This design was run with modified .lib files in place of the original ASAP7 PDK's. Gate delays, capacitances and power were changed (see the excerpt below), so these are not the results of the original ASAP7. The PDK's .lef, .gds and wire RC files are unchanged.

--- src/rtl/ravenoc_edge_sink.sv ---
// ravenoc_edge_sink: mesh-boundary port terminator with per-VC packet
// tracking, saturating flit/packet counters and sticky error capture.
// Optional error interrupt pulse enabled with `define RAVENOC_EDGE_IRQ_EN.
module ravenoc_edge_sink #(
    parameter int FLIT_WIDTH = 34,
    parameter int N_VIRT_CHN = 3,
    parameter int CNT_WIDTH  = 16,
    parameter int SINK_MODE  = 1
) (
    input  logic                  clk,
    input  logic                  arst,
    input  logic [FLIT_WIDTH-1:0] flit_data_i,
    input  logic [N_VIRT_CHN-1:0] valid_i,
    output logic [N_VIRT_CHN-1:0] ready_o,
    input  logic                  clear_i,
    output logic [CNT_WIDTH-1:0]  flit_cnt_o,
    output logic [CNT_WIDTH-1:0]  pkt_cnt_o,
    output logic                  err_o,
    output logic [$clog2(N_VIRT_CHN > 2 ? N_VIRT_CHN : 2)-1:0] err_vc_o,
    output logic                  irq_o
);

    localparam int VC_W = $clog2(N_VIRT_CHN > 2 ? N_VIRT_CHN : 2);

    typedef enum logic [1:0] {
        FT_HEAD = 2'b00,
        FT_BODY = 2'b01,
        FT_TAIL = 2'b10,
        FT_HT   = 2'b11
    } flit_type_t;

    typedef enum logic {
        ST_IDLE,
        ST_IN_PKT
    } vc_state_t;

    flit_type_t            ftype;
    logic                  unused_payload;
    logic [N_VIRT_CHN-1:0] ready_q;
    logic [N_VIRT_CHN-1:0] accept;
    logic [N_VIRT_CHN-1:0] vc_err;
    logic [N_VIRT_CHN-1:0] vc_done;
    logic                  multi;
    logic                  err_any;
    logic                  pkt_any;
    logic [VC_W-1:0]       low_vc;
    logic [CNT_WIDTH-1:0]  flit_q;
    logic [CNT_WIDTH-1:0]  pkt_q;
    logic                  err_q;
    logic [VC_W-1:0]       err_vc_q;

    assign ftype          = flit_type_t'(flit_data_i[FLIT_WIDTH-1 -: 2]);
    assign unused_payload = ^flit_data_i[FLIT_WIDTH-3:0];

    // Ready comes up one edge after reset releases; blocking mode never raises it
    always_ff @(posedge clk) begin
        if (arst) begin
            ready_q <= '0;
        end else begin
            ready_q <= {N_VIRT_CHN{SINK_MODE != 0}};
        end
    end

    assign ready_o = ready_q;
    assign accept  = valid_i & ready_q;
    assign multi   = $countones(accept) > 1;

    for (genvar v = 0; v < N_VIRT_CHN; v++) begin : g_vc
        vc_state_t state_q;
        logic      in_pkt;
        logic      is_open;
        logic      is_cont;

        assign in_pkt  = (state_q == ST_IN_PKT);
        assign is_open = (ftype == FT_HEAD) || (ftype == FT_HT);
        assign is_cont = (ftype == FT_BODY) || (ftype == FT_TAIL);

        assign vc_err[v]  = accept[v] & (in_pkt ? is_open : is_cont);
        assign vc_done[v] = accept[v] &
                            (in_pkt ? (ftype == FT_TAIL) : (ftype == FT_HT));

        // Packet framing state: a head opens, tail/head-tail close, body keeps
        always_ff @(posedge clk) begin
            if (arst) begin
                state_q <= ST_IDLE;
            end else if (accept[v]) begin
                unique case (ftype)
                    FT_HEAD: state_q <= ST_IN_PKT;
                    FT_BODY: state_q <= state_q;
                    FT_TAIL: state_q <= ST_IDLE;
                    FT_HT:   state_q <= ST_IDLE;
                    default: state_q <= ST_IDLE;
                endcase
            end
        end
    end

    assign err_any = (|vc_err) | multi;
    assign pkt_any = |vc_done;

    // Lowest accepted VC is the one reported for an error in this cycle
    always_comb begin
        low_vc = '0;
        for (int i = N_VIRT_CHN - 1; i >= 0; i--) begin
            if (accept[i]) begin
                low_vc = VC_W'(i);
            end
        end
    end

    // Accepted-flit counter, one count per accepting cycle, saturating
    always_ff @(posedge clk) begin
        if (arst || clear_i) begin
            flit_q <= '0;
        end else if ((|accept) && (flit_q != '1)) begin
            flit_q <= flit_q + CNT_WIDTH'(1);
        end
    end

    // Completed-packet counter, saturating
    always_ff @(posedge clk) begin
        if (arst || clear_i) begin
            pkt_q <= '0;
        end else if (pkt_any && (pkt_q != '1)) begin
            pkt_q <= pkt_q + CNT_WIDTH'(1);
        end
    end

    // Sticky error flag; the VC is latched only by the error that sets it
    always_ff @(posedge clk) begin
        if (arst || clear_i) begin
            err_q    <= 1'b0;
            err_vc_q <= '0;
        end else if (err_any && !err_q) begin
            err_q    <= 1'b1;
            err_vc_q <= low_vc;
        end
    end

    assign flit_cnt_o = flit_q;
    assign pkt_cnt_o  = pkt_q;
    assign err_o      = err_q;
    assign err_vc_o   = err_vc_q;

`ifdef RAVENOC_EDGE_IRQ_EN
    logic irq_q;

    // One-cycle pulse aligned with the rising edge of the sticky flag
    always_ff @(posedge clk) begin
        if (arst || clear_i) begin
            irq_q <= 1'b0;
        end else begin
            irq_q <= err_any && !err_q;
        end
    end

    assign irq_o = irq_q;
`else
    assign irq_o = 1'b0;
`endif

endmodule
--- config.mk ---
export PLATFORM = asap7
export DESIGN_NAME = ravenoc_edge_sink
export DESIGN_NICKNAME = d
export VERILOG_FILES = /design/src/rtl/ravenoc_edge_sink.sv
export SDC_FILE = /design/constraint.sdc
export NUM_CORES = 1
export LEC_CHECK = 0
export BC_NLDM_LIB_FILES = /design/modified/asap7sc7p5t_AO_RVT_FF_nldm_211120.lib /design/modified/asap7sc7p5t_INVBUF_RVT_FF_nldm_220122.lib /design/modified/asap7sc7p5t_OA_RVT_FF_nldm_211120.lib /design/modified/asap7sc7p5t_SIMPLE_RVT_FF_nldm_211120.lib /design/modified/asap7sc7p5t_SEQ_RVT_FF_nldm_220123.lib
export BUFFER_PORTS_ARGS = -buffer_cell BUFx4_ASAP7_75t_R
export CAP_MARGIN = 10
export CORE_UTILIZATION = 45
export CORNER = BC
export CTS_CLUSTER_SIZE = 40
export DETAILED_ROUTE_END_ITERATION = 12
export GPL_TIMING_DRIVEN = 0
export PLACE_DENSITY_LB_ADDON = 0.2
export RECOVER_POWER = 100
export SLEW_MARGIN = 5
export SYNTH_ARGS = -nofsm -noshare
export SYNTH_HDL_FRONTEND = slang
export SYNTH_SLANG_ARGS = --single-unit
--- constraint.sdc ---
# times in ps, capacitances in fF
create_clock -name clk -period 179 [get_ports clk]
set_input_delay 8.95 -clock clk [delete_from_list [all_inputs] [get_ports clk]]
set_output_delay 8.95 -clock clk [all_outputs]
set_load 10 [all_outputs]
--- asap7_excerpts/config.mk ---
# From asap7/config.mk (excerpt)
# The design's config.mk overrides what is set with ?=.
export DONT_USE_CELLS          = *x1p*_ASAP7* *xp*_ASAP7*
export DONT_USE_CELLS          += SDF* ICG*
export IO_PLACER_H             ?= M4
export IO_PLACER_V             ?= M5
export PLACE_DENSITY ?= 0.60
export MIN_ROUTING_LAYER       ?= M2
export MIN_CLK_ROUTING_LAYER   ?= M4
export MAX_ROUTING_LAYER       ?= M7
--- asap7_excerpts/tech.lef ---
# From asap7/lef/asap7_tech_1x_201209.lef (excerpt)
LAYER M1
  TYPE ROUTING ;
  DIRECTION VERTICAL ;
  PITCH 0.036 ;
  WIDTH 0.018 ;
END M1
LAYER M2
  TYPE ROUTING ;
  DIRECTION HORIZONTAL ;
  WIDTH 0.018 ;
  PITCH 0.045 0.036 ;
END M2
LAYER M3
  TYPE ROUTING ;
  DIRECTION VERTICAL ;
  PITCH 0.036 ;
  WIDTH 0.018 ;
END M3
LAYER M4
  TYPE ROUTING ;
  DIRECTION HORIZONTAL ;
  PITCH 0.048 ;
  WIDTH 0.024 ;
END M4
LAYER M5
  TYPE ROUTING ;
  DIRECTION VERTICAL ;
  PITCH 0.048 ;
  WIDTH 0.024 ;
END M5
LAYER M6
  TYPE ROUTING ;
  DIRECTION HORIZONTAL ;
  PITCH 0.064 ;
  WIDTH 0.032 ;
END M6
LAYER M7
  TYPE ROUTING ;
  DIRECTION VERTICAL ;
  PITCH 0.064 ;
  WIDTH 0.032 ;
  TYPE ROUTING ;
  DIRECTION VERTICAL ;
END M7
# From asap7/lef/asap7sc7p5t_28_R_1x_220121a.lef (excerpt)
SITE asap7sc7p5t
  CLASS CORE ;
  SIZE 0.054 BY 0.270 ;
END asap7sc7p5t
--- asap7_excerpts/setRC.tcl ---
# From asap7/setRC.tcl (excerpt)
# Resistance in kohm and capacitance in fF, per um of wire. Final timing uses extracted values instead.
set_layer_rc -layer M2 -resistance 4.62311E-02 -capacitance 1.84542E-01
set_layer_rc -layer M3 -resistance 3.63251E-02 -capacitance 1.53955E-01
set_layer_rc -layer M4 -resistance 2.03083E-02 -capacitance 1.89434E-01
set_layer_rc -layer M5 -resistance 1.93005E-02 -capacitance 1.71593E-01
set_layer_rc -layer M6 -resistance 1.18619E-02 -capacitance 1.76146E-01
set_layer_rc -layer M7 -resistance 1.25311E-02 -capacitance 1.47030E-01
set_wire_rc -signal -resistance 3.23151E-02 -capacitance 1.73323E-01
set_wire_rc -clock -resistance 5.13971E-02 -capacitance 1.44549E-01
--- asap7_excerpts/modified/cells.lib ---
/* modified .lib (not the original values) */
/* An excerpt, not the whole library; the values are the modified ones that the flow read. It holds,
   for a selection of cell families, the type with the most instances after synthesis of run 1. Some
   cells of the worst setup path after layout of run 1 are included. Some of that path's arcs have
   their delay table, with only the index points near the path's slews and loads. The other tables
   are samples, cut to their first index points. All files have the units and conditions of the
   first. Other cells, attributes and tables are omitted. */
/* /design/modified/asap7sc7p5t_AO_RVT_FF_nldm_211120.lib (modified) */
library (asap7sc7p5t_AO_RVT_FF_nldm_211120) {
  delay_model : table_lookup;
  capacitive_load_unit (1,ff);
  leakage_power_unit : "1pW";
  time_unit : "1ps";
  voltage_unit : "1V";
  input_threshold_pct_fall : 50;
  input_threshold_pct_rise : 50;
  nom_voltage : 0.77;
  output_threshold_pct_fall : 50;
  output_threshold_pct_rise : 50;
  slew_lower_threshold_pct_fall : 10;
  slew_lower_threshold_pct_rise : 10;
  slew_upper_threshold_pct_fall : 90;
  slew_upper_threshold_pct_rise : 90;
  lu_table_template (delay_template_7x7_x1) {
    variable_1 : input_net_transition;
    variable_2 : total_output_net_capacitance;
  }
  cell (AO21x1_ASAP7_75t_R) {
    area : 0.08748;
    leakage_power () {
      value : 109.08;
    }
    pin (Y) {
      direction : output;
      function : "(A1 * A2) + (B)";
      timing () {
        related_pin : "A1";
        timing_sense : positive_unate;
        timing_type : combinational;
        cell_rise (delay_template_7x7_x1) {
          index_1 ("5, 10, 20");
          index_2 ("0.72, 1.44, 2.88");
          values ( \
            "8.98301, 10.6402, 13.6084", \
            "9.62264, 11.2825, 14.2468", \
            "10.6817, 12.3719, 15.3677" \
          );
        }
      }
    }
    pin (A1) {
      direction : input;
      capacitance : 0.446406;
      rise_capacitance : 0.446406;
      fall_capacitance : 0.44035;
    }
    pin (A2) {
      direction : input;
      capacitance : 0.456605;
      rise_capacitance : 0.456605;
      fall_capacitance : 0.456481;
    }
    pin (B) {
      direction : input;
      capacitance : 0.456813;
      rise_capacitance : 0.451309;
      fall_capacitance : 0.456813;
    }
  }
}
/* /design/modified/asap7sc7p5t_INVBUF_RVT_FF_nldm_220122.lib (modified) */
library (asap7sc7p5t_INVBUF_RVT_FF_nldm_211120) {
  lu_table_template (delay_template_7x7_x1) {
    variable_1 : input_net_transition;
    variable_2 : total_output_net_capacitance;
  }
  power_lut_template (power_template_7x7_x1) {
    variable_1 : input_transition_time;
    variable_2 : total_output_net_capacitance;
  }
  cell (BUFx2_ASAP7_75t_R) {
    area : 0.0729;
    leakage_power () {
      value : 110.463;
    }
    pin (Y) {
      direction : output;
      function : "A";
      timing () {
        related_pin : "A";
        timing_sense : positive_unate;
        timing_type : combinational;
        cell_fall (delay_template_7x7_x1) {
          index_1 ("5, 10");
          index_2 ("1.44, 2.88, 5.76");
          values ( \
            "11.5198, 13.4207, 16.7021", \
            "12.9284, 14.8308, 18.0869" \
          );
        }
      }
      internal_power () {
        related_pin : "A";
        rise_power (power_template_7x7_x1) {
          index_1 ("5, 10, 20");
          index_2 ("1.44, 2.88, 5.76");
          values ( \
            "0.211789, 0.221454, 0.231712", \
            "0.205449, 0.213865, 0.223631", \
            "0.200067, 0.205946, 0.211178" \
          );
        }
      }
    }
    pin (A) {
      direction : input;
      capacitance : 0.542419;
      rise_capacitance : 0.542419;
      fall_capacitance : 0.542104;
    }
  }
  cell (INVx1_ASAP7_75t_R) {
    area : 0.04374;
    leakage_power () {
      value : 40.7702;
    }
    pin (Y) {
      direction : output;
      function : "!A";
      timing () {
        related_pin : "A";
        timing_sense : negative_unate;
        timing_type : combinational;
        cell_rise (delay_template_7x7_x1) {
          index_1 ("5, 10, 20");
          index_2 ("0.72, 1.44, 2.88");
          values ( \
            "2.77995, 3.83699, 5.90684", \
            "3.57106, 4.7371, 6.79763", \
            "4.69062, 6.23948, 8.68012" \
          );
        }
      }
    }
    pin (A) {
      direction : input;
      capacitance : 0.499113;
      rise_capacitance : 0.499085;
      fall_capacitance : 0.499113;
    }
  }
}
/* /design/modified/asap7sc7p5t_OA_RVT_FF_nldm_211120.lib (modified) */
library (asap7sc7p5t_OA_RVT_FF_nldm_211120) {
  lu_table_template (delay_template_7x7_x1) {
    variable_1 : input_net_transition;
    variable_2 : total_output_net_capacitance;
  }
  power_lut_template (power_template_7x7_x1) {
    variable_1 : input_transition_time;
    variable_2 : total_output_net_capacitance;
  }
  cell (OA211x2_ASAP7_75t_R) {
    area : 0.11664;
    leakage_power () {
      value : 129.647;
    }
    pin (Y) {
      direction : output;
      function : "(A1 * B * C) + (A2 * B * C)";
      timing () {
        related_pin : "A1";
        timing_sense : positive_unate;
        timing_type : combinational;
        cell_rise (delay_template_7x7_x1) {
          index_1 ("5, 10");
          index_2 ("1.44, 2.88");
          values ( \
            "13.1641, 15.1256", \
            "14.1295, 16.0259" \
          );
        }
      }
      internal_power () {
        related_pin : "C";
        when : "(!A1 * A2 * B)";
        rise_power (power_template_7x7_x1) {
          index_1 ("5, 10, 20");
          index_2 ("1.44, 2.88");
          values ( \
            "0.256383, 0.263086", \
            "0.254006, 0.260481", \
            "0.251055, 0.256525" \
          );
        }
      }
    }
    pin (A1) {
      direction : input;
      capacitance : 0.367993;
      rise_capacitance : 0.364915;
      fall_capacitance : 0.367993;
    }
    pin (A2) {
      direction : input;
      capacitance : 0.387885;
      rise_capacitance : 0.387646;
      fall_capacitance : 0.387885;
    }
    pin (B) {
      direction : input;
      capacitance : 0.297172;
      rise_capacitance : 0.297172;
      fall_capacitance : 0.292598;
    }
    pin (C) {
      direction : input;
      capacitance : 0.304137;
      rise_capacitance : 0.304137;
      fall_capacitance : 0.298617;
    }
  }
}
/* /design/modified/asap7sc7p5t_SIMPLE_RVT_FF_nldm_211120.lib (modified) */
library (asap7sc7p5t_SIMPLE_RVT_FF_nldm_250407) {
  lu_table_template (delay_template_7x7) {
    variable_1 : input_net_transition;
    variable_2 : total_output_net_capacitance;
  }
  cell (AND2x2_ASAP7_75t_R) {
    area : 0.08748;
    cell_leakage_power : 127.031;
    leakage_power () {
      value : 127.031;
    }
    pin (Y) {
      direction : output;
      function : "(A * B)";
    }
    pin (A) {
      direction : input;
      capacitance : 0.588148;
      rise_capacitance : 0.588148;
      fall_capacitance : 0.576405;
    }
    pin (B) {
      direction : input;
      capacitance : 0.600091;
      rise_capacitance : 0.599185;
      fall_capacitance : 0.600091;
    }
  }
  cell (AND3x2_ASAP7_75t_R) {
    area : 0.10206;
    pin (Y) {
      direction : output;
      function : "(A * B * C)";
      timing () {
        related_pin : "B";
        timing_sense : positive_unate;
        timing_type : combinational;
        cell_rise (delay_template_7x7) {
          index_1 ("5, 10, 20");
          index_2 ("1.44, 2.88");
          values ( \
            "21.1053, 24.1224", \
            "22.1049, 25.1223", \
            "24.1661, 27.1828" \
          );
        }
      }
    }
    pin (A) {
      direction : input;
      capacitance : 0.680291;
      rise_capacitance : 0.679396;
      fall_capacitance : 0.680291;
    }
    pin (B) {
      direction : input;
      capacitance : 0.636828;
      rise_capacitance : 0.636828;
      fall_capacitance : 0.625404;
    }
    pin (C) {
      direction : input;
      capacitance : 0.671339;
      rise_capacitance : 0.671339;
      fall_capacitance : 0.659023;
    }
  }
  cell (NAND2x1_ASAP7_75t_R) {
    area : 0.08748;
    cell_leakage_power : 116.836;
    leakage_power () {
      value : 116.836;
    }
    pin (Y) {
      direction : output;
      function : "(!A) + (!B)";
      timing () {
        related_pin : "B";
        timing_sense : negative_unate;
        timing_type : combinational;
        cell_rise (delay_template_7x7) {
          index_1 ("10, 20");
          index_2 ("0.72, 1.44, 2.88");
          values ( \
            "5.22859, 6.64398, 9.30643", \
            "6.73095, 8.6028, 11.5674" \
          );
        }
      }
    }
    pin (A) {
      direction : input;
      capacitance : 1.01424;
      rise_capacitance : 1.01424;
      fall_capacitance : 0.982591;
    }
    pin (B) {
      direction : input;
      capacitance : 1.01572;
      rise_capacitance : 1.0142;
      fall_capacitance : 1.01572;
    }
  }
  cell (NOR2x1_ASAP7_75t_R) {
    area : 0.08748;
    cell_leakage_power : 89.4522;
    leakage_power () {
      value : 89.4522;
    }
    pin (Y) {
      direction : output;
      function : "(!A * !B)";
      timing () {
        related_pin : "A";
        timing_sense : negative_unate;
        timing_type : combinational;
        cell_rise (delay_template_7x7) {
          index_1 ("5, 10, 20");
          index_2 ("0.72, 1.44");
          values ( \
            "4.59917, 5.87965", \
            "5.42528, 6.74663", \
            "6.48957, 8.06499" \
          );
        }
      }
    }
    pin (A) {
      direction : input;
      capacitance : 0.969602;
      rise_capacitance : 0.936948;
      fall_capacitance : 0.969602;
    }
    pin (B) {
      direction : input;
      capacitance : 0.982729;
      rise_capacitance : 0.982729;
      fall_capacitance : 0.980985;
    }
  }
  cell (OR3x1_ASAP7_75t_R) {
    area : 0.08748;
    cell_leakage_power : 115.763;
    leakage_power () {
      value : 115.763;
    }
    pin (Y) {
      direction : output;
      function : "(A) + (B) + (C)";
      timing () {
        related_pin : "B";
        timing_sense : positive_unate;
        timing_type : combinational;
        cell_fall (delay_template_7x7) {
          index_1 ("5, 10, 20");
          index_2 ("1.44, 2.88, 5.76");
          values ( \
            "17.8607, 21.3526, 27.4088", \
            "18.7227, 22.2103, 28.2753", \
            "20.525, 24.02, 30.0851" \
          );
        }
      }
    }
    pin (A) {
      direction : input;
      capacitance : 0.457587;
      rise_capacitance : 0.457587;
      fall_capacitance : 0.456727;
    }
    pin (B) {
      direction : input;
      capacitance : 0.429231;
      rise_capacitance : 0.421022;
      fall_capacitance : 0.429231;
    }
    pin (C) {
      direction : input;
      capacitance : 0.452388;
      rise_capacitance : 0.443214;
      fall_capacitance : 0.452388;
    }
  }
  cell (TIELOx1_ASAP7_75t_R) {
    area : 0.04374;
    cell_leakage_power : 1.94757;
    leakage_power () {
      value : 1.94757;
    }
    pin (L) {
      direction : output;
      function : "0";
    }
  }
  cell (XNOR2x2_ASAP7_75t_R) {
    area : 0.16038;
    cell_leakage_power : 196.044;
    leakage_power () {
      value : 196.044;
    }
    pin (Y) {
      direction : output;
      function : "(A * B) + (!A * !B)";
      timing () {
        related_pin : "A";
        timing_sense : non_unate;
        timing_type : combinational;
        cell_rise (delay_template_7x7) {
          index_1 ("5, 10");
          index_2 ("1.44, 2.88");
          values ( \
            "11.8191, 13.1115", \
            "12.4777, 13.7732" \
          );
        }
      }
    }
    pin (A) {
      direction : input;
      capacitance : 1.07142;
      rise_capacitance : 1.06507;
      fall_capacitance : 1.07142;
    }
    pin (B) {
      direction : input;
      capacitance : 1.0042;
      rise_capacitance : 1.0042;
      fall_capacitance : 0.909035;
    }
  }
}
/* /design/modified/asap7sc7p5t_SEQ_RVT_FF_nldm_220123.lib (modified) */
library (asap7sc7p5t_SEQ_RVT_FF_nldm_220123) {
  lu_table_template (delay_template_7x7) {
    variable_1 : input_net_transition;
    variable_2 : total_output_net_capacitance;
  }
  power_lut_template (passive_power_template_7x1) {
    variable_1 : input_transition_time;
  }
  cell (DFFHQNx1_ASAP7_75t_R) {
    area : 0.2916;
    leakage_power () {
      value : 161.247;
    }
    pin (QN) {
      direction : output;
      function : "IQN";
      timing () {
        related_pin : "CLK";
        timing_sense : non_unate;
        timing_type : rising_edge;
        cell_fall (delay_template_7x7) {
          index_1 ("20, 40");
          index_2 ("1.44, 2.88, 5.76");
          values ( \
            "35.6295, 40.7664, 48.6535", \
            "39.1193, 44.2551, 52.142" \
          );
        }
      }
    }
    pin (CLK) {
      direction : input;
      capacitance : 0.51679;
      rise_capacitance : 0.512275;
      fall_capacitance : 0.51679;
      internal_power () {
        when : "(!D * !QN)";
        fall_power (passive_power_template_7x1) {
          index_1 ("5, 10");
          values ( \
            "0.605849, 0.600958" \
          );
        }
      }
    }
    pin (D) {
      direction : input;
      capacitance : 0.615136;
      rise_capacitance : 0.615136;
      fall_capacitance : 0.613063;
    }
    ff (IQN,IQNN) {
      clocked_on : "CLK";
      next_state : "!D";
    }
  }
}
(results with the modified .lib)
# == Cells and area after synthesis of run 1, for the excerpt's cell types ==
# synth_cell_usage
cell,n,total_area_um2
INVx1,43,1.881
DFFHQNx1,39,11.372
BUFx2,29,2.114
OA211x2,23,2.683
OR3x1,20,1.750
AND2x2,7,0.612
NOR2x1,7,0.612
XNOR2x2,6,0.962
AO21x1,6,0.525
AND3x2,4,0.408
NAND2x1,4,0.350
TIELOx1,1,0.044
types not in the excerpt (20),84,9.769
total,273,33.082

# == Worst setup path after layout of run 1, arc by arc ==
# Loads are pin plus wire capacitance. Wire resistance can move a delay away from a plain table lookup.
# layout_launch
kind,register -> register
launch_clk_at_ps,32.6
# layout_arcs
cell,pins,edge_in_out,wire_delay_in_ps,input_slew_ps,fanout,load_fF,arc_delay_ps
DFFHQNx1,CLK -> QN,rise -> fall,0.0,22.1,4,2.62,40.1
OR5x1,D -> Y,fall -> fall,0.3,21.3,1,0.71,27.7
BUFx2,A -> Y,fall -> fall,0.1,9.1,8,4.80,16.5
OR3x1,B -> Y,fall -> fall,0.7,13.9,3,2.19,21.2
OR4x1,C -> Y,fall -> fall,0.2,13.4,3,2.10,25.8
NAND2x1,B -> Y,fall -> rise,0.2,14.3,1,0.68,5.8
AND3x2,B -> Y,rise -> rise,0.0,8.9,1,0.78,20.5
# layout_path_end
arrival_time_ps,191.4
required_ps,205.4
path_slack_ps,13.9

(results with the modified .lib)
==> results of run 1 <==
kinds of logic after synthesis:
kind of cell              count (synthesis)
other                                     1
buffers and inverters                    79
and+or+nand+nor                          82
DFF                                      39
xor gates and xnor gates                 13
AOI/OAI and AO/OA                        59
sequential cells by signal, indices dropped and copies added (netlist names):
| register | cells |
|---|---|
| g_vc.in_pkt | 3 |
| err_vc_o | 2 |
| ready_o | 1 |
| pkt_cnt_o | 16 |
| err_o | 1 |
| flit_cnt_o | 16 |
timing repair:
| action | CTS | global route |
|---|---|---|
| setup buffers | 0 | 0 |
| hold buffers | 7 | 0 |
| hold endpoints to repair | 5 | 0 |
metrics by stage:
stage / worst slack [ps] / hold slack [ps] / power (mW)
floorplan: 7.17 / 2.60 / 0.357
global placement: 15.7 / 18.9 / 0.373
detailed placement: 15.7 / 18.9 / 0.374
CTS: 16.1 / 0.289 / 0.512
global route: 9.29 / 0.416 / 0.525
finish: 14.0 / 1.65 / 0.506
cell type report:
class                      instances  area (µm²)  share of cell area
clock inverter                     2       0.131             0.00336
multi-input combinational        154        16.9               0.432
clock buffer                       5       0.365             0.00934
timing repair buffer              49        3.69              0.0945
inverter                          43        1.88              0.0482
tap                               62        1.81              0.0463
tie                                1      0.0437             0.00112
buffer                            36        2.90              0.0743
sequential                        39        11.4               0.291
cells in the mapped netlist (all sizes together):
| master | instances | share of area |
|---|---|---|
| XNOR2 | 7 | 0.034 |
| AND3 | 10 | 0.028 |
| AOI21 | 1 | 0.0035 |
| AO21 | 6 | 0.016 |
| OAI21 | 21 | 0.074 |
| DFFHQN | 39 | 0.34 |
| AOI211 | 2 | 0.011 |
| NAND3 | 1 | 0.0048 |
| NAND2 | 4 | 0.011 |
| INV | 43 | 0.057 |
| OR3 | 20 | 0.053 |
| OR2 | 13 | 0.034 |
| OA211 | 23 | 0.081 |
| NOR3 | 2 | 0.0097 |
| AND4 | 4 | 0.012 |
| OA21 | 2 | 0.0062 |
| AND2 | 7 | 0.019 |
| AOI221 | 1 | 0.0062 |
| OA31 | 1 | 0.0066 |
| AO32 | 2 | 0.0071 |
| NOR2 | 7 | 0.019 |
| XOR2 | 6 | 0.029 |
| AND5 | 1 | 0.0035 |
| OR5 | 3 | 0.011 |
| OR4 | 10 | 0.031 |
| TIELO | 1 | 0.0013 |
| BUF | 36 | 0.089 |
per-layer routing:
layer / track usage / vias up
M1: - / 1010
M2: 0.157 / 1238
M3: 0.118 / 97
M4: 0.0292 / 23
M5: 0.0179 / 0
M6: 0 / 0
M7: 0 / -
worst register-to-register path, delay by kind of cell, from the launching register on:
family | cells | stage delay, ps
and+or+nand+nor | 5 | 102
buffers and inverters | 1 | 17
DFF | 1 | 40
power groups by stage:
stage / clock network [mW] / registers [mW] / logic [mW]
floorplan: 0 / 0.288 / 0.0686
global route: 0.158 / 0.278 / 0.0896
finish: 0.142 / 0.278 / 0.0859
CTS: 0.147 / 0.278 / 0.0881
global placement: 0 / 0.289 / 0.0845
detailed placement: 0 / 0.289 / 0.0848
worst paths after layout:
path | from | to | slack (ps) | cells past startpoint
setup / recovery | flit_cnt_o[3] | flit_cnt_o[14] | 14 | 6
hold / removal | valid_i[1] | g_vc[1].in_pkt | 2 | 4
setup reg to reg | flit_cnt_o[3] | flit_cnt_o[14] | 14 | 6
hold reg to reg | flit_cnt_o[7] | flit_cnt_o[7] | 31 | 1
==> summary.md, run 1 <==
| Metric | Value |
|---|---|
| Status | completed |
| RSZ-0062 raised after global routing | no |
| Flop pwr share | 0.550 |
| Skew final | between 3 and 4 ps |
| Post-synthesis xor/xnor area fraction | 0.0635 |
| Worst path slowest cell | DFFHQNx1 |
| Commonest cells after routing, fill and taps aside | BUFx2, INVx1, DFFHQNx1, OA211x2, OAI21x1 |
| DRT Wirelength | roughly 570 µm |
| GRT overflow | 0 |
| Inst Count DP | 377 |
| Combinational family with the most area after synthesis | simple AND/OR/NAND/NOR gates |
| DIE WIDTH | 10.6 µm |
| Post-route antenna net violation count | 0 |
| Pwr/cell area | between 10000 and 15000 nW/µm² |
| Core Box Area | ~71 µm² |
| Most common cell after layout, fill and taps aside | BUFx2 |
| TritonRoute pass-1 iters | 4 |
| Root buf cell | BUFx2 |
| Vias in the first global route | 2204 |
| Critical Path Fanout Max | 8 |
| DR WL M4 | 45 µm |
| Post-synthesis sequential area ratio | 0.344 |
| Antenna cell count | 0 |
| # port buffers | 42 |
| Full die area | ~110 µm² |
| Worst setup EP type | flip-flop |
| Reg clk slew, reported paths | roughly 22 ps |
| Drt wl/cell | about 1.4 µm |
| Worst slew margin | 0.905 |
| Compound-Gate Fraction of Synth Area | 0.211 |
| Crit path time final | roughly 170 ps |
| Syn Inst Count | 273 |
| Max-cap violation count | 0 |
| Routed vias | roughly 2400 |
| Vias per cell | approximately 6.1 |
| All-Layer GR Usage | 0.0658 |
| Simple-gate area share of the yosys netlist | 0.235 |
| Tightest Pin Transition | 30.5 ps |
| Final period util | 0.922 |
| Worst EP required | ~210 ps |
| Adder-Cell Fraction of Synth Area | 0 |
| Max Buffers Root-to-Sink | 2 |
| Power Internal | about 0.35 mW |
| Clock Sinks | 39 |
| Worst skew pair latency | approximately 33 ps |
| Cell row count | 31 |
| Final instance area | 39.0 µm² |
| Mapped Area | 33.1 µm² |
| Total negative slack | 0 ps |
| Clock share of power | 0.281 |
| Peak Freq | slightly above 6000 MHz |
| Fillers | roughly 440 |
| Synth warn | 1 |
| Starting DRT DRC Count | 24 |
| Final hold vios | 0 |
| Share of layout cells above drive strength 1 | 0.465 |
| Max IR drop VDD | approximately 4.3 mV |
| Dpl cell area | between 30 and 40 µm² |
| CP Launch Type | flip-flop |
| Routability Congestion | ~0.52 |
| Final Util | 0.547 |
| CTS tree | built |
| WP data arrival | approximately 190 ps |
| Worst min path class | primary input to flip-flop |
| Num CTS Buffers | 5 |
| Largest net degree at the start of global routing | 13 |
| CP delay by family, top | simple AND/OR/NAND/NOR gates |
| Starting Density | 0.463 |
| WS Path Type | flip-flop to flip-flop |
| Max Used Layer | M5 |
| Area Growth Syn to Fin | 18.0% |
| Ordered cell list for the critical path | OR5x1, BUFx2, OR3x1, OR4x1, NAND2x1, AND3x2 |
| Power share of the combinational group | 0.170 |
| Syn_nets | approximately 310 |
| Slowest stage delay, CP | about 40 ps |
| Synth Area per Inst | roughly 0.12 µm² |
| CTS resizes | 0 |
| WP buf/inv | 1 |
| Nets@finish | ~370 |
| Final HPWL DP | ~430 µm |
| Pins over their slew limit | 0 |
| Drc violations | 0 |
| Die Y | between 10 and 15 µm |
| Routed M3 length | approximately 250 µm |
| Sw Share | 0.306 |
| Ports | approximately 80 |
| Psw | 0.155 mW |
| FF+latch count, synth | 39 |
| M2 Wirelength | around 250 µm |
| Leak pwr | around 32 nW |
| Non-filler cells, final | ~390 |
| Cell variety after synth | 32 |
| Number of endpoints failing setup at the final stage | 0 |
| First-pass GRT wire length | about 970 µm |
| H-tree Lvls | 2 |
(Power assumes the default switching activity.)
==> run 2, diff against run 1 <==
Settings changed: ABC_AREA set to 1.
(results with the modified .lib)
==> run 2 against run 1 <==
Against the previous run: die area increased by 18%; combinational power increased by 29%; synthesized cell count up 29%; critical path depth grew 2; clock power grew 58%; synthesized area grew 22%; largest power group unchanged; highest routed layer unchanged.
==> summary.md, run 2 <==
| Metric | Value |
|---|---|
| Peak Freq | 6460 MHz (was 6060 MHz) |
| Hold Slack | 2.41 ps (was 1.65 ps) |
| Mapped Area | 40.4 µm² (was 33.1 µm²) |
| Status | completed (unchanged) |
| Worst skew pair latency | 34 ps (was 33 ps) |
| Routability Congestion | 0.534 (was 0.517) |
| First-pass GRT wire length | 1150 µm (was 965 µm) |
| Cell taking the most area after synthesis | DFFHQNx1 (unchanged) |
| Core Box Area | 86.3 µm² (was 71.4 µm²) |
| Reg clk slew, reported paths | 25 ps (was 22 ps) |
| Area Growth Syn to Fin | 15.4% (was 18.0%) |
| Final Util | 0.540 (was 0.547) |
| Synth area leaders | DFFHQNx1, NOR2x1, OAI21x1 (was DFFHQNx1, OA211x2, OAI21x1) |
| Worst slew margin | 0.848 (was 0.905) |
| Vias in the first global route | 2678 (was 2204) |
| DRT Wirelength | 670 µm (was 565 µm) |
| Worst EP required | 215 ps (was 205 ps) |
| Number of endpoints failing setup at the final stage | 0 (unchanged) |
| Worst r2r src | flit_cnt_o[0] (was flit_cnt_o[3]) |
| Power share of the combinational group | 0.179 (was 0.170) |
| CP Launch Type | flip-flop (unchanged) |
| Clock Sinks | 39 (unchanged) |
| Final HPWL DP | 542 µm (was 435 µm) |
| Hold path startpoint | valid_i[1] (unchanged) |
| Post-synthesis sequential area ratio | 0.282 (was 0.344) |
| Top FF cell, synth | DFFHQNx1 (unchanged) |
| Inst Count DP | 465 (was 377) |
| Synth Area per Inst | 0.114 µm² (was 0.121 µm²) |
| Flop pwr share | 0.457 (was 0.550) |
| Max IR drop VDD | 3.69 mV (was 4.33 mV) |
| # port buffers | 44 (was 42) |
| Synth warn | 1 (unchanged) |
| Die Y | 11.5 µm (was 10.6 µm) |
| Most frequent cells after synthesis | INVx1, NOR2x1, NAND2x1 (was INVx1, DFFHQNx1, BUFx2) |
| DIE WIDTH | 11.5 µm (was 10.6 µm) |
| Sw Share | 0.317 (was 0.306) |
| Total negative slack | 0 ps (unchanged) |
| Crit. Startpoint | flit_cnt_o[0] (was flit_cnt_o[3]) |
| RSZ-0062 raised after global routing | no (unchanged) |
| Nets@finish | 450 (was 369) |
| Syn Inst Count | 353 (was 273) |
| Asr flop ratio synth | 0 (unchanged) |
| Worst min path class | primary input to flip-flop (unchanged) |
| Max Buffers Root-to-Sink | 2 (unchanged) |
| WP data arrival | 191 ps (about the same) |
| Full die area | 132 µm² (was 112 µm²) |
| Antenna cell count | 0 (unchanged) |
| Syn_nets | 393 (was 313) |
| Clock share of power | 0.363 (was 0.281) |
| Root buf cell | BUFx2 (unchanged) |
| DR WL M4 | 46 µm (was 45 µm) |
| CTS tree | built (unchanged) |
| Cell row count | 34 (was 31) |
| WS Path Type | flip-flop to flip-flop (unchanged) |
| Most frequent cell after synthesis | INVx1 (unchanged) |
| Synth top area share | 0.282 (was 0.344) |
| FF+latch count, synth | 39 (unchanged) |
| Worst setup EP type | flip-flop (unchanged) |
| Drt wl/cell | 1.40 µm (was 1.45 µm) |
| Psw | 0.196 mW (was 0.155 mW) |
| Most common cell after layout, fill and taps aside | INVx1 (was BUFx2) |
| H-tree Lvls | 2 (unchanged) |
| Non-filler cells, final | 479 (was 391) |
| Ports | 79 (unchanged) |
| Final hold vios | 0 (unchanged) |
| Final instance area | 46.6 µm² (was 39.0 µm²) |
| GRT overflow | 0 (unchanged) |
| Starting DRT DRC Count | 41 (was 24) |
| Crit path time final | 155 ps (was 165 ps) |
| TritonRoute pass-1 iters | 3 (was 4) |
| Routed M3 length | 323 µm (was 251 µm) |
| Commonest cells after routing, fill and taps aside | INVx1, NOR2x1, BUFx2, NAND2x1, DFFHQNx1 (was BUFx2, INVx1, DFFHQNx1, OA211x2, OAI21x1) |
| M2 Wirelength | 277 µm (was 251 µm) |
| Cell variety after synth | 23 (was 32) |
| Pwr/cell area | 13200 nW/µm² (was 13000 nW/µm²) |
| Starting Density | 0.468 (was 0.463) |
| Pins over their slew limit | 0 (unchanged) |
| Skew final | 3.50 ps (was 3.04 ps) |
| All-Layer GR Usage | 0.0650 (was 0.0658) |
| Dpl cell area | 46.8 µm² (was 39.2 µm²) |
| Power Internal | 0.421 mW (was 0.351 mW) |
| Routed vias | 2717 (was 2368) |
| Slowest stage delay, CP | 49 ps (was 40 ps) |
| Drc violations | 0 (unchanged) |
| Final period util | 0.865 (was 0.922) |
| Post-route antenna net violation count | 0 (unchanged) |
| Vias per cell | 5.67 (was 6.06) |
| Num CTS Buffers | 5 (unchanged) |
| Leak pwr | 35.1 nW (was 32.0 nW) |
| Tightest Pin Transition | 48.5 ps (was 30.5 ps) |
| Max-cap violation count | 0 (unchanged) |
| Critical Path Fanout Max | 10 (was 8) |
| Largest net degree at the start of global routing | 13 (unchanged) |
| Share of layout cells above drive strength 1 | 0.248 (was 0.465) |
| Worst path slowest cell | DFFHQNx1 (unchanged) |
| Ordered cell list for the critical path | NOR2x2, NAND2x1, NOR3x2, NAND2x1, OAI21x1, BUFx2, AOI21x1, NOR2x2 (was OR5x1, BUFx2, OR3x1, OR4x1, NAND2x1, AND3x2) |
## run 2: cell types whose count changed after synthesis, sizes merged, moves of 10 or more
cell	before	now
NOR2	7	68
OR3	20	0
OR2	13	1
NAND2	4	50
OA211	23	3
INV	43	76
AOI21	1	24
OAI21	21	38
BUF	36	14
AND3	10	0
## run 2: worst max-delay path: cells and delay by family (launching register included)
kind            cells  cell delay, ps
flops               1              49
simple gates        5              55
buf+inv             1              25
compound gates      2              25
## run 2: timing repair
action	CTS	global route
resized for setup	0	0
hold endpoints to repair	4	0
hold buffers	6	0
setup buffers	0	0
## run 2: routing by layer
| layer | vias to the layer above | track usage | share of wire |
|---|---|---|---|
| M1 | 1179 | - | - |
| M2 | 1415 | 0.145 | 0.41 |
| M3 | 94 | 0.129 | 0.48 |
| M4 | 29 | 0.0240 | 0.069 |
| M5 | 0 | 0.0168 | 0.033 |
| M6 | 0 | 0 | 0 |
| M7 | - | 0 | 0 |
## run 2: path summary, 6_finish.rpt
path,to,slack [ps],cells past startpoint
setup / recovery,flit_cnt_o[13],24,8
hold / removal,err_vc_o[0],2,7
setup reg to reg,flit_cnt_o[13],24,8
hold reg to reg,flit_cnt_o[15],30,1
## run 2: power by group through the flow
stage               Combinational [mW]  Sequential (mW)  Clock [mW]
floorplan                       0.0926            0.293           0
global placement                 0.114            0.293           0
detailed placement               0.114            0.293           0
CTS                              0.117            0.282       0.229
global route                     0.116            0.283       0.238
finish                           0.111            0.282       0.224
## run 2: cell families after synthesis
group | Yosys count | share of synthesized area
simple gates | 134 | 0.339
buf+inv | 90 | 0.115
compound gates | 79 | 0.224
flops | 39 | 0.282
xor+xnor | 10 | 0.0397
other cells | 1 | 0.00108
## run 2: final cells by class
| type | instances | area, µm² |
|---|---|---|
| Sequential cell | 39 | 11.4 |
| Clock inverter | 2 | 0.117 |
| Inverter | 76 | 3.38 |
| Fill cell | 533 | 39.7 |
| Timing Repair Buffer | 50 | 3.82 |
| Tie cell | 1 | 0.0437 |
| Buffer | 14 | 1.09 |
| Multi-Input combinational cell | 223 | 24.0 |
| Tap cell | 68 | 1.98 |
| Clock buffer | 6 | 0.802 |
## run 2: through the flow
stage                     total power, mW  setup WS, ps
after floorplan                     0.385          42.5
after global placement              0.407          39.2
after detailed placement            0.407          38.5
after CTS                           0.628          39.8
after global routing                0.636          19.1
final                               0.616          24.1
==> run 3, diff against run 2 <==
Clock period 179 ps to 150 ps, I/O delays scaled along.
(results with the modified .lib)
==> run 3 against run 2 <==
Against the previous run: fmax increased by 9.1%; setup slack got worse by 16 ps; clock-buffer cell count unchanged; via count fell by 0.70%; wire length shrank 0.90%; clock skew is essentially flat; sequential share of layout area shrank 0.27 points; total power up 20%; die area did not move; clock power increased by 20%; first-iteration DRC count is 7.3% higher.
==> summary.md, run 3 (synthesis results as in run 2) <==
| Metric | Value |
|---|---|
| Status | completed (unchanged) |
| M2 Wirelength | 276 µm (was 277 µm) |
| Area Growth Syn to Fin | 16.7% (was 15.4%) |
| Die Y | 11.5 µm (unchanged) |
| Worst skew pair latency | 34 ps (about the same) |
| Worst setup EP type | flip-flop (unchanged) |
| Multi-input gate area | 24.3 µm² (was 24.0 µm²) |
| Sw Share | 0.318 (was 0.317) |
| WP data arrival | 168 ps (was 191 ps) |
| DR WL M4 | 43 µm (was 46 µm) |
| Routability Congestion | 0.534 (unchanged) |
| Total negative slack | 0 ps (unchanged) |
| CP Launch Type | flip-flop (unchanged) |
| RSZ-0062 raised after global routing | no (unchanged) |
| Final Util | 0.546 (was 0.540) |
| Flop pwr share | 0.455 (was 0.457) |
| Cell row count | 34 (unchanged) |
| Antenna cell count | 0 (unchanged) |
| Num CTS Buffers | 5 (unchanged) |
| Nets@finish | 451 (was 450) |
| Tightest Pin Transition | 36.5 ps (was 48.5 ps) |
| Power share of the combinational group | 0.183 (was 0.179) |
| Number of endpoints failing setup at the final stage | 0 (unchanged) |
| Worst EP required | 176 ps (was 215 ps) |
| Vias per cell | 5.62 (was 5.67) |
| Max IR drop VDD | 4.44 mV (was 3.69 mV) |
| Crit path time final | 142 ps (was 155 ps) |
| WS Path Type | flip-flop to flip-flop (unchanged) |
| Worst r2r src | flit_cnt_o[0] (unchanged) |
| Power Internal | 0.504 mW (was 0.421 mW) |
| Setup repair bufs after CTS | 0 (unchanged) |
| Psw | 0.235 mW (was 0.196 mW) |
| Pins over their slew limit | 0 (unchanged) |
| Vias in the first global route | 2678 (unchanged) |
| Drt wl/cell | 1.38 µm (was 1.40 µm) |
| Starting DRT DRC Count | 44 (was 41) |
| Register area | 11.4 µm² (unchanged) |
| Final HPWL DP | 542 µm (unchanged) |
| Drc violations | 0 (unchanged) |
| Most common cell after layout, fill and taps aside | INVx1 (unchanged) |
| DRT Wirelength | 664 µm (was 670 µm) |
| Crit. Startpoint | flit_cnt_o[0] (unchanged) |
| DIE WIDTH | 11.5 µm (unchanged) |
| Final hold vios | 0 (unchanged) |
| Max-cap violation count | 0 (unchanged) |
| Largest net degree at the start of global routing | 13 (unchanged) |
| Routed vias | 2698 (was 2717) |
| Pwr/cell area | 15700 nW/µm² (was 13200 nW/µm²) |
| Post-route antenna net violation count | 0 (unchanged) |
| First-pass GRT wire length | 1150 µm (unchanged) |
| CTS resizes | 0 (unchanged) |
| Starting Density | 0.468 (unchanged) |
| Hold buffer count at CTS | 7 (was 6) |
| Commonest cells after routing, fill and taps aside | INVx1, BUFx2, NOR2x1, NAND2x1, DFFHQNx1 (was INVx1, NOR2x1, BUFx2, NAND2x1, DFFHQNx1) |
| TritonRoute pass-1 iters | 3 (unchanged) |
| Critical path endpoint | flit_cnt_o[1] (was flit_cnt_o[13]) |
| Core Box Area | 86.3 µm² (unchanged) |
| Root buf cell | BUFx2 (unchanged) |
| Slowest stage delay, CP | 49 ps (about the same) |
| Ports | 79 (unchanged) |
| Share of layout cells above drive strength 1 | 0.260 (was 0.248) |
| Skew final | 3.46 ps (was 3.50 ps) |
| Peak Freq | 7040 MHz (was 6460 MHz) |
| Max Used Layer | M5 (unchanged) |
| R2R Setup Slk | 8 ps (was 24 ps) |
| Fillers | 525 (was 533) |
| Capturing point of the worst reg2reg path | flit_cnt_o[1] (was flit_cnt_o[13]) |
| All-Layer GR Usage | 0.0650 (unchanged) |
| Final period util | 0.946 (was 0.865) |
| Full die area | 132 µm² (unchanged) |
| Routed M3 length | 322 µm (was 323 µm) |
| Max Buffers Root-to-Sink | 2 (unchanged) |
| # port buffers | 44 (unchanged) |
| Clock Sinks | 39 (unchanged) |
| Leak pwr | 35.8 nW (was 35.1 nW) |
| Worst min path class | primary input to flip-flop (unchanged) |
| CTS tree | built (unchanged) |
| Critical Path Fanout Max | 10 (unchanged) |
| Worst path slowest cell | DFFHQNx1 (unchanged) |
| Reg2reg path depth | 8 (unchanged) |
| Clock share of power | 0.362 (was 0.363) |
| Worst slew margin | 0.886 (was 0.848) |
| Reg clk slew, reported paths | 25 ps (about the same) |
| H-tree Lvls | 2 (unchanged) |
| Most used cell, CP | OAI21x1 |
| GRT overflow | 0 (unchanged) |
| Ordered cell list for the critical path | NOR2x2, NAND2x2, NOR3x2, NAND2x1, OAI21x1, BUFx6f, OAI21x1, AOI21x1 (was NOR2x2, NAND2x1, NOR3x2, NAND2x1, OAI21x1, BUFx2, AOI21x1, NOR2x2) |
[run 3: power groups by stage]
stage	combinational (mW)	sequential, mW	clock [mW]
2_1_floorplan	0.111	0.349	0
3_3_place_gp	0.136	0.350	0
3_5_place_dp	0.136	0.350	0
4_1_cts	0.140	0.337	0.273
5_1_grt	0.142	0.337	0.284
6_report	0.135	0.336	0.268
[run 3: how the worst min path moves through the flow]
stage	to	cells after the start	slack [ps]	start
floorplan	ready_o[1]	1	2	arst
global placement	ready_o[1]	2	18	arst
detailed placement	ready_o[1]	2	18	arst
CTS	err_vc_o[0]	8	2	valid_i[2]
global route	err_vc_o[0]	8	2	valid_i[2]
finish	err_vc_o[0]	8	3	valid_i[2]
[run 3: through the flow]
step	instances	setup WS [ps]	hold WS, ps	area [µm²]	total power, mW
final	480	8.05	2.91	47.1	0.739
after global routing	480	2.93	2.30	47.1	0.763
after CTS	480	10.8	2.21	48.3	0.749
after detailed placement	465	9.50	17.5	46.8	0.486
after global placement	465	10.2	17.6	46.8	0.486
after floorplan	353	13.5	2.08	40.4	0.460
[run 3: routing by layer]
metal / up-vias / global-route usage
M3: 89 / 0.129
M6: 0 / 0
M2: 1400 / 0.145
M1: 1180 / -
M4: 29 / 0.0240
M7: - / 0
M5: 0 / 0.0168
[run 3: area by class of cell]
cell class / count / share of cell area
multi-input cells: 223 / 0.515
clock inverters: 2 / 0.00248
flip-flops and latches: 39 / 0.241
plain buffers: 14 / 0.0263
well taps: 68 / 0.0421
repair buffers: 51 / 0.0827
clock buffers: 6 / 0.0170
tie cells: 1 / 0.000929
inverters: 76 / 0.0718
[run 3: worst max-delay path: cells and delay by family, from the launching register on]
kind	cells	cell delay, ps
compound gates	3	29
buf+inv	1	18
flops	1	49
simple gates	4	36
